$ cat config.mk
export PLATFORM = ihp-sg13g2
export DESIGN_NAME = prog_loader
export DESIGN_NICKNAME = d
export VERILOG_FILES = /design/src/rtl/prog_loader.sv
export SDC_FILE = /design/constraint.sdc
export NUM_CORES = 1
export LEC_CHECK = 0
export ABC_AREA = 1
export BUFFER_PORTS_ARGS = -buffer_cell sg13g2_buf_4
export CAP_MARGIN = 20
export CORE_ASPECT_RATIO = 0.9
export CORE_MARGIN = 25
export CORE_UTILIZATION = 40
export DETAILED_ROUTE_END_ITERATION = 7
export HOLD_SLACK_MARGIN = 0.08
export PLACE_DENSITY = 0.67
export SYNTH_ARGS = -nofsm -noshare
export SYNTH_HDL_FRONTEND = slang
export SYNTH_SLANG_ARGS = --single-unit
export TNS_END_PERCENT = 10
$ cat constraint.sdc
create_clock -name clk -period 2.4 [get_ports clk]
set_input_delay 0.6 -clock clk [delete_from_list [all_inputs] [get_ports clk]]
set_output_delay 0.6 -clock clk [all_outputs]
set_load 0.1 [all_outputs]
$ cat src/rtl/prog_loader.sv
// prog_loader: loads a framed valid/ready word stream into instruction memory and sequences CPU reset.
// Define PROG_LOADER_CSUM_EN to require a trailing checksum beat per frame.
module prog_loader #(
    parameter int DATA_W = 8,
    parameter int ADDR_W = 8,
    parameter logic [DATA_W-1:0] SYNC = 8'hA5,
    parameter int RST_HOLD = 4
) (
    input  logic              clk,
    input  logic              rstn,
    input  logic [DATA_W-1:0] s_data,
    input  logic              s_valid,
    output logic              s_ready,
    output logic              mem_we,
    output logic [ADDR_W-1:0] mem_addr,
    output logic [DATA_W-1:0] mem_wdata,
    output logic              cpu_rstn,
    output logic [ADDR_W-1:0] boot_addr,
    output logic              busy,
    output logic              done,
    output logic              err
);
    localparam int AB = (ADDR_W + DATA_W - 1) / DATA_W;
    localparam int FW = AB * DATA_W;
    localparam int CW = $clog2(RST_HOLD + 1);
    typedef enum logic [2:0] {IDLE, ADDR, LEN, DATA, TAIL, HOLD, RUN, ERR} state_t;
`ifdef PROG_LOADER_CSUM_EN
    localparam state_t AFTER = TAIL;
`else
    localparam state_t AFTER = HOLD;
`endif
    state_t state, nxt;
    logic [FW-1:0] field, field_nxt;
    logic [7:0] bcnt;
    logic [ADDR_W-1:0] start, ptr, left;
    logic [CW-1:0] hcnt;
    logic accept, is_sync, field_last, tail_good;
    assign accept = s_valid & s_ready;
    assign is_sync = s_data == SYNC;
    assign field_last = bcnt == 8'(AB - 1);
    // Header fields arrive little-endian: shift each beat in from the top.
    assign field_nxt = (field >> DATA_W) | (FW'(s_data) << (FW - DATA_W));
    always_comb begin
        nxt = state;
        case (state)
            IDLE, RUN, ERR: if (accept && is_sync) nxt = ADDR;
            ADDR: if (accept && field_last) nxt = LEN;
            LEN: if (accept && field_last) nxt = field_nxt[ADDR_W-1:0] == '0 ? AFTER : DATA;
            DATA: if (accept && left == ADDR_W'(1)) nxt = AFTER;
            TAIL: if (accept) nxt = tail_good ? HOLD : ERR;
            HOLD: if (hcnt == CW'(RST_HOLD - 1)) nxt = RUN;
            default: nxt = IDLE;
        endcase
    end
    always_ff @(posedge clk) begin
        if (!rstn) begin
            state <= IDLE;
            s_ready <= 1'b0;
            mem_we <= 1'b0;
            mem_addr <= '0;
            mem_wdata <= '0;
            cpu_rstn <= 1'b0;
            boot_addr <= '0;
            busy <= 1'b0;
            done <= 1'b0;
            field <= '0;
            bcnt <= '0;
            start <= '0;
            ptr <= '0;
            left <= '0;
            hcnt <= '0;
        end else begin
            state <= nxt;
            s_ready <= 1'b1;
            cpu_rstn <= nxt == RUN;
            done <= nxt == RUN;
            busy <= nxt inside {ADDR, LEN, DATA, TAIL, HOLD};
            mem_we <= accept && state == DATA;
            hcnt <= state == HOLD ? hcnt + 1'b1 : '0;
            if (accept && state == DATA) begin
                mem_addr <= ptr;
                mem_wdata <= s_data;
                ptr <= ptr + 1'b1;
                left <= left - 1'b1;
            end
            if (accept && (state == ADDR || state == LEN)) begin
                field <= field_nxt;
                bcnt <= field_last ? '0 : bcnt + 1'b1;
            end
            if (accept && state == ADDR && field_last) start <= field_nxt[ADDR_W-1:0];
            if (accept && state == LEN && field_last) begin
                ptr <= start;
                left <= field_nxt[ADDR_W-1:0];
            end
            if (nxt == HOLD && state != HOLD) boot_addr <= start;
        end
    end
`ifdef PROG_LOADER_CSUM_EN
    logic [DATA_W-1:0] sum, chk;
    assign chk = sum + s_data;
    assign tail_good = chk == '0;
    always_ff @(posedge clk) begin
        if (!rstn) begin
            sum <= '0;
            err <= 1'b0;
        end else begin
            err <= nxt == ERR;
            if (accept && is_sync && state inside {IDLE, RUN, ERR}) sum <= '0;
            else if (accept && state inside {ADDR, LEN, DATA}) sum <= chk;
        end
    end
`else
    assign tail_good = 1'b1;
    assign err = 1'b0;
`endif
endmodule
==> Flow_metrics.wiki, run 1 <==
{| class="wikitable"
! Metric !! Value
|-
| Status || finished, violations left
|-
| Failing checks || fanout limit
|-
| Leakage power || 0.4666 uW
|-
| Clock latency on the worst-skew pair || 0.33 ns
|-
| Critical R2R Launch || state[2]
|-
| Number of global-route vias before repair || 2920
|-
| Number of standard cells after synthesis || 396
|-
| Largest fanout on the critical path || 8
|-
| Filler cell count in the final layout || 872
|-
| Number of I/O pins || 41
|-
| Post-synthesis instance area || 5957 um2
|-
| Distinct cell type count after synthesis || 23
|-
| Critical path data required time || 2.60 ns
|-
| Cell with the largest stage delay on the worst path || nand3_1
|-
| Vias per cell || 5.184
|-
| Number of buffers inserted for hold repair after clock tree synthesis || 0
|-
| Total global routing track utilization || 5.298%
|-
| Drc violations || 0
|-
| Register bit count reported by yosys || 66
|-
| Yosys Warn Count || 1
|-
| Class of the worst hold path || reg2reg
|-
| Pre-Repair DR Iteration Count || 4
|-
| Hold WS || 0.2869 ns
|-
| Initial cell density of the core || 40.99%
|-
| Highest ir drop seen on vdd || 4660 uV
|-
| Reg-to-reg slack, setup || 0.87 ns
|-
| Area Overhead vs Synth || 26.23%
|-
| Maximum number of buffers from clock root to sink || 2
|-
| Total Die Area || 29610 um2
|-
| Register clock-pin slew on the reported worst setup and hold paths || 0.03 ns
|-
| Kind of critical path || in2reg
|-
| Source of the worst hold timing path || hcnt[0]
|-
| Inserted Diodes || 0
|-
| Antenna violation net count after detailed routing || 0
|-
| Post-route clock skew || 0.004668 ns
|-
| Signal arrival time at the worst endpoint || 1.83 ns
|-
| Count of standard-cell rows || 30
|-
| Overall die height || 165.8 um
|-
| Setup TNS || 0 ns
|-
| Nature of the critical path endpoint || flop
|-
| Max-fanout violation count || 1
|-
| Number of cells traversed by the worst register-to-register path || 9
|-
| Transition time of the tightest slew-check pin || 0.3276 ns
|-
| Area of the core || 14530 um2
|-
| Area of the multi-input gates || 2301 um2
|-
| Clock buffer count from CTS || 17
|-
| Mean area per synthesized cell || 15.04 um2
|-
| Clock tree from TritonCTS || built
|-
| Inserted tap cell count || 0
|-
| Final hold viol count || 0
|-
| Cell chosen for the clock root || buf_4
|-
| Gr ovfl total || 0
|-
| Unrepaired setup endpoints after global routing || no
|-
| Drt wl/cell || 20.21 um
|-
| Post_cts resized || 0
|-
| # H-tree levels || 4
|-
| Smallest setup slack after layout || 0.7732 ns
|-
| Launching element of the worst setup path || s_valid
|-
| Final-stage net count || 538
|-
| Power Density || 318.4 nW/um2
|-
| Post-CTS setup buffer count || 0
|-
| Share of synthesized area occupied by flip-flops and latches || 54.28%
|-
| Sink count of the clock tree || 66
|-
| Layout cell share with drive strength beyond 1 || 12.62%
|-
| Critical-path cell list || buf_4 -> nand2_1 -> inv_1 -> nand3_1 -> inv_4 -> buf_1 -> buf_1 -> a22oi_1 -> a21oi_1
|-
| Setup Slack @ Placement || 0.4796 ns
|-
| Storage cell area || 3233 um2
|-
| Peak clock frequency supported by timing || 614.7 MHz
|-
| Initial antenna violation count || 0
|-
| Number of max-capacitance violations reported || 0
|-
| Global-route wire length before repair || 17.90 mm
|-
| Minimum clock period || 1.627 ns
|-
| Drt initial violations || 137
|-
| Post-route clock period utilization || 67.78%
|-
| Vias after detailed routing || 2794
|-
| Post-detailed-routing wire length || 10.89 mm
|-
| Input/output buffers || 39
|-
| Cell with the most instances on the worst path || buf_1
|-
| DP Cell Count || 508
|-
| Max_slew headroom || 86.94%
|-
| Setup-violating endpoint count in the final report || 0
|-
| Element type at the critical path start || primary input
|-
| RR Endpoint || left[7]
|-
| Most frequent cells in the layout || dfrbpq_1 (66), tiehi (66), inv_1 (64), nand2_1 (55), buf_4 (40)
|-
| Endpoint, Worst Hold || hcnt[0]
|-
| Final cell utilization of the core || 51.74%
|-
| Maximum number of pins on one net before global-route repair || 17
|-
| Horizontal die dimension || 178.6 um
|-
| Post-route insts no fill || 539
|-
| Delay of the slowest cell on the worst path || 0.31 ns
|-
| Sum of net half-perimeters after detailed placement || 8.480 mm
|-
| Worst Hold Depth || 1
|-
| Number of pins with negative max-slew slack in the final report || 0
|-
| Placer Congestion || 0.4976
|}
[worst max-delay path by stage]
stage	to	slack (ns)	cells after the start
floorplan	boot_addr[0]	0.72	9
global placement	boot_addr[3]	0.51	10
detailed placement	left[4]	0.48	9
CTS	left[4]	0.82	9
global route	boot_addr[3]	0.66	12
finish	left[7]	0.77	9
[metal layers]
layer,part of all wire [%],global-route usage [%],routed length [um],vias to the layer above
Metal5,0,0,0,-
Metal4,2.3,0,248,0
Metal3,42,8.489,4611,39
Metal2,55,13.13,6033,1209
Metal1,-,-,-,1546
[final cells by class]
type                    instances  share of cell area (%)
inverters                      51                   3.764
clock inverters                14                   1.014
repair buffers                 64                   9.942
clock buffers                  17                   5.212
tie cells                      67                   6.467
flip-flops and latches         66                   43.00
multi-input cells             260                   30.60
[registers in the layout, summed over array words and instances (netlist names)]
name / cells
mem_we: 1
mem_wdata: 8
left: 8
s_ready: 1
busy: 1
bcnt: 8
mem_addr: 8
start: 8
ptr: 8
done: 1
boot_addr: 8
hcnt: 3
state: 3
[power by group]
part	internal [uW]	switching, uW	total [uW]
clock	519	320	839
combinational	16.7	47.5	64.3
sequential	1490	1.02	1490
total	2030	369	2390
[critical path: cells and delay by family]
kind	cells	cell delay, ns
buffers and inverters	5	0.64
AND/OR/NAND/NOR	2	0.39
AO/OA/AOI/OAI	2	0.20
[stage by stage]
stage	total power, uW	instance area (um2)
floorplan	1544	6428
global placement	1569	7051
detailed placement	1569	7051
CTS	2414	7519
global route	2475	7519
finish	2394	7519
[synth_stat cells]
master / n / area, um2
dfrbpq_1: 66 / 3233
nand2_1: 55 / 399.2
inv_1: 50 / 272.2
a21oi_1: 38 / 344.7
nor2_1: 37 / 268.5
o21ai_1: 34 / 308.4
nand3_1: 21 / 190.5
nor2b_1: 17 / 154.2
buf_1: 16 / 116.1
nor3_1: 13 / 117.9
nand2b_1: 12 / 108.9
a22oi_1: 9 / 97.64
nor2_2: 7 / 76.20
a221oi_1: 6 / 87.09
xnor2_1: 4 / 58.06
nand2_2: 3 / 32.66
xor2_1: 2 / 29.03
a21oi_2: 1 / 14.52
and3_1: 1 / 12.70
buf_2: 1 / 9.072
inv_4: 1 / 10.89
tiehi: 1 / 7.258
tielo: 1 / 7.258
[cells by family after synthesis]
| logic type | after synthesis | share of synthesized area [%] |
|---|---|---|
| other | 2 | 0.2437 |
| AO/OA/AOI/OAI | 88 | 14.31 |
| flip-flops | 66 | 54.28 |
| buffers and inverters | 68 | 6.854 |
| AND/OR/NAND/NOR | 166 | 22.85 |
| XOR/XNOR | 6 | 1.462 |
Power figures use the tool's default switching activity.
==> run 2, diff against run 1 <==
ABC_AREA = 0   (was 1)
PLACE_DENSITY = 0.69   (was 0.67)
clock period = 1.35 ns   (was 2.4 ns; I/O delays follow)
==> Flow_metrics.wiki, run 2 <==
{| class="wikitable"
! Metric !! Value
|-
| Drt wl/cell || 21.53 um (+6.6%)
|-
| Number of I/O pins || 41 (unchanged)
|-
| Setup TNS || -0.06232 ns (-0.06232 ns)
|-
| Pre-Repair DR Iteration Count || 4 (unchanged)
|-
| Most frequent cells in the layout || tiehi (66), buf_1 (66), dfrbpq_1 (64), nand2_1 (55), a21oi_1 (44)
|-
| Area Overhead vs Synth || 33.58%
|-
| Area of the core || 14480 um2 (-0.37%)
|-
| Distinct cell type count after synthesis || 32 (+39%)
|-
| Final-stage net count || 548 (+1.9%)
|-
| Yosys top cell area share || 54.35% (+0.065 points)
|-
| Post-synthesis instance area || 5949 um2 (-0.12%)
|-
| Initial antenna violation count || 0 (unchanged)
|-
| Clock tree from TritonCTS || built
|-
| Maximum number of pins on one net before global-route repair || 17 (unchanged)
|-
| Clock buffer count from CTS || 17 (unchanged)
|-
| Total non-filler cell area in the finished layout || 7947 um2 (+5.7%)
|-
| Setup Slack @ Placement || -0.1816 ns (-0.6612 ns)
|-
| Nature of the critical path endpoint || flop
|-
| Input/output buffers || 39 (unchanged)
|-
| DP Cell Count || 509 (+0.20%)
|-
| Maximum number of buffers from clock root to sink || 2 (unchanged)
|-
| Total global routing track utilization || 5.703% (+0.40 points)
|-
| Global-route wire length before repair || 19.13 mm (+6.9%)
|-
| Horizontal die dimension || 178.6 um (about the same)
|-
| Sum of net half-perimeters after detailed placement || 9.332 mm (+10%)
|-
| Yosys Warn Count || 1 (unchanged)
|-
| Leakage power || 0.4496 uW (-3.6%)
|-
| Post-detailed-routing wire length || 11.82 mm (+8.5%)
|-
| Overall die height || 165.7 um (about the same)
|-
| Peak clock frequency supported by timing || 732.6 MHz
|-
| # H-tree levels || 4 (unchanged)
|-
| Cell taking the most area after synthesis || dfrbpq_1
|-
| Clock latency on the worst-skew pair || 0.33 ns (about the same)
|-
| Number of pins with negative max-slew slack in the final report || 0 (unchanged)
|-
| Element type at the critical path start || flop
|-
| Layout cell share with drive strength beyond 1 || 14.57% (+2.0 points)
|-
| Number of standard cells after synthesis || 355 (-10%)
|-
| Smallest setup slack after layout || -0.01502 ns (-0.7883 ns)
|-
| Antenna violation net count after detailed routing || 0 (unchanged)
|-
| Max_slew headroom || 88.15% (+1.2 points)
|-
| Inserted tap cell count || 0 (unchanged)
|-
| Final hold viol count || 0 (unchanged)
|-
| Gr ovfl total || 0 (unchanged)
|-
| Drc violations || 0 (unchanged)
|-
| Placer Congestion || 0.5039 (+1.3%)
|-
| Cell chosen for the clock root || buf_4
|-
| Signal arrival time at the worst endpoint || 1.58 ns (-0.25 ns)
|-
| Unrepaired setup endpoints after global routing || yes
|-
| Register clock-pin slew on the reported worst setup and hold paths || 0.03 ns (about the same)
|-
| Number of global-route vias before repair || 3030 (+3.8%)
|-
| Post-route insts no fill || 549 (+1.9%)
|-
| Minimum clock period || 1.365 ns
|-
| Drt initial violations || 167 (+22%)
|-
| Max-fanout violation count || 1 (unchanged)
|-
| Register bit count reported by yosys || 66 (unchanged)
|-
| Synth top area cells || dfrbpq_1 (54%), nand2_1 (6.7%), a21oi_1 (6.7%), nor2_1 (4.0%), and2_1 (3.8%)
|-
| Vias per cell || 5.361 (+3.4%)
|-
| Total Die Area || 29590 um2 (about the same)
|-
| Share of synthesized area occupied by flip-flops and latches || 54.35% (+0.065 points)
|-
| Initial cell density of the core || 41.09% (+0.10 points)
|-
| Transition time of the tightest slew-check pin || 0.2971 ns (-0.03045 ns)
|-
| Status || finished, violations left
|-
| Critical path data required time || 1.56 ns (-1.04 ns)
|-
| Largest fanout on the critical path || 8 (unchanged)
|-
| Class of the worst hold path || in2reg
|-
| Post-route clock skew || 0.003112 ns (-0.001556 ns)
|-
| Kind of critical path || reg2reg
|-
| Number of buffers inserted for hold repair after clock tree synthesis || 0 (unchanged)
|-
| Sink count of the clock tree || 66 (unchanged)
|-
| Most used standard cells in the synthesized netlist || dfrbpq_1 (66), nand2_1 (55), a21oi_1 (44)
|-
| Count of standard-cell rows || 30 (unchanged)
|-
| Overall power consumption || 4248 uW (+77%)
|-
| Failing checks || fanout limit, setup timing
|-
| Highest ir drop seen on vdd || 5485 uV (+18%)
|-
| Cell Area, Placed || 7395 um2 (+4.9%)
|-
| Most instantiated flip-flop cell in the synthesis netlist || dfrbpq_1
|-
| Setup-violating endpoint count in the final report || 8 (+8)
|-
| Mean area per synthesized cell || 16.76 um2 (+11%)
|-
| Vias after detailed routing || 2943 (+5.3%)
|-
| Top-count cell post-synth || dfrbpq_1
|-
| Power Density || 534.6 nW/um2 (+68%)
|-
| Number of max-capacitance violations reported || 0 (unchanged)
|-
| Inserted Diodes || 0 (unchanged)
|-
| Post-route clock period utilization || 101.1%
|}
-- run 2: changes by cell type after synthesis, sizes merged, moves of 6 or more --
cell	change
o21ai	-23
buf	+6
nor3	-6
inv	-45
nor2b	-12
nor2	-11
mux2	+10
nand3	-12
nor4	+8
and2	+25
-- run 2: final timing paths --
kind	slack (ns)	start	end	cells past startpoint
setup / recovery	-0.02	bcnt[4]	boot_addr[6]	8
hold / removal	0.26	rstn	s_ready	2
setup reg to reg	-0.02	bcnt[4]	boot_addr[6]	8
hold reg to reg	0.28	hcnt[0]	hcnt[0]	1
-- run 2: critical path, cell delays in order, from the launching register on --
cell and delay (ns):
dfrbpq_1 0.18, nor4_2 0.18, buf_1 0.11, nand3_1 0.10
mux2_1 0.16, nand3_1 0.12, nor3_2 0.12, buf_8 0.12
mux2_1 0.16
-- run 2: kinds of logic (layout without fill, tap and decap cells) --
logic type,count (synthesis),after routing,synth area share [%]
AO/OA/AOI/OAI,69,69,11.40
XOR/XNOR,11,11,2.684
buffers and inverters,29,158,3.538
flip-flops,66,66,54.35
multiplexers,10,10,3.050
other,2,67,0.2440
AND/OR/NAND/NOR,168,168,24.73
-- run 2: final cells by class --
cell class	instances	area, um2
fill	801	6532
timing repair buffer	121	1230
multi-input combinational	258	2493
tie	67	486.3
sequential	66	3237
clock buffer	17	391.9
inverter	6	32.66
clock inverter	14	76.20
-- run 2: through the flow --
stage | hold WS, ns | util (%)
6_report | 0.2554 | 54.89
3_5_place_dp | 0.2722 | 51.08
2_1_floorplan | 0.2549 | -
3_3_place_gp | 0.2663 | 51.08
4_1_cts | 0.2420 | 54.49
5_1_grt | 0.2409 | 54.89
-- run 2: what timing repair did --
action | in CTS | in global routing
setup endpoints to repair | 12 | 33
setup buffers | 3 | 6
resized for setup | 0 | 7
pin swaps | 2 | 9
-- run 2: report_power, final --
group	total, uW	switching, uW	internal, uW
registers	2650	0.919	2650
logic	105	72.8	32.2
clock network	1500	574	923
total	4250	648	3600
-- run 2: routing by layer --
layer / global-route usage [%] / routed length (um)
Metal4: 0.2086 / 520
Metal5: 0 / 0
Metal2: 14.45 / 6364
Metal3: 8.726 / 4937
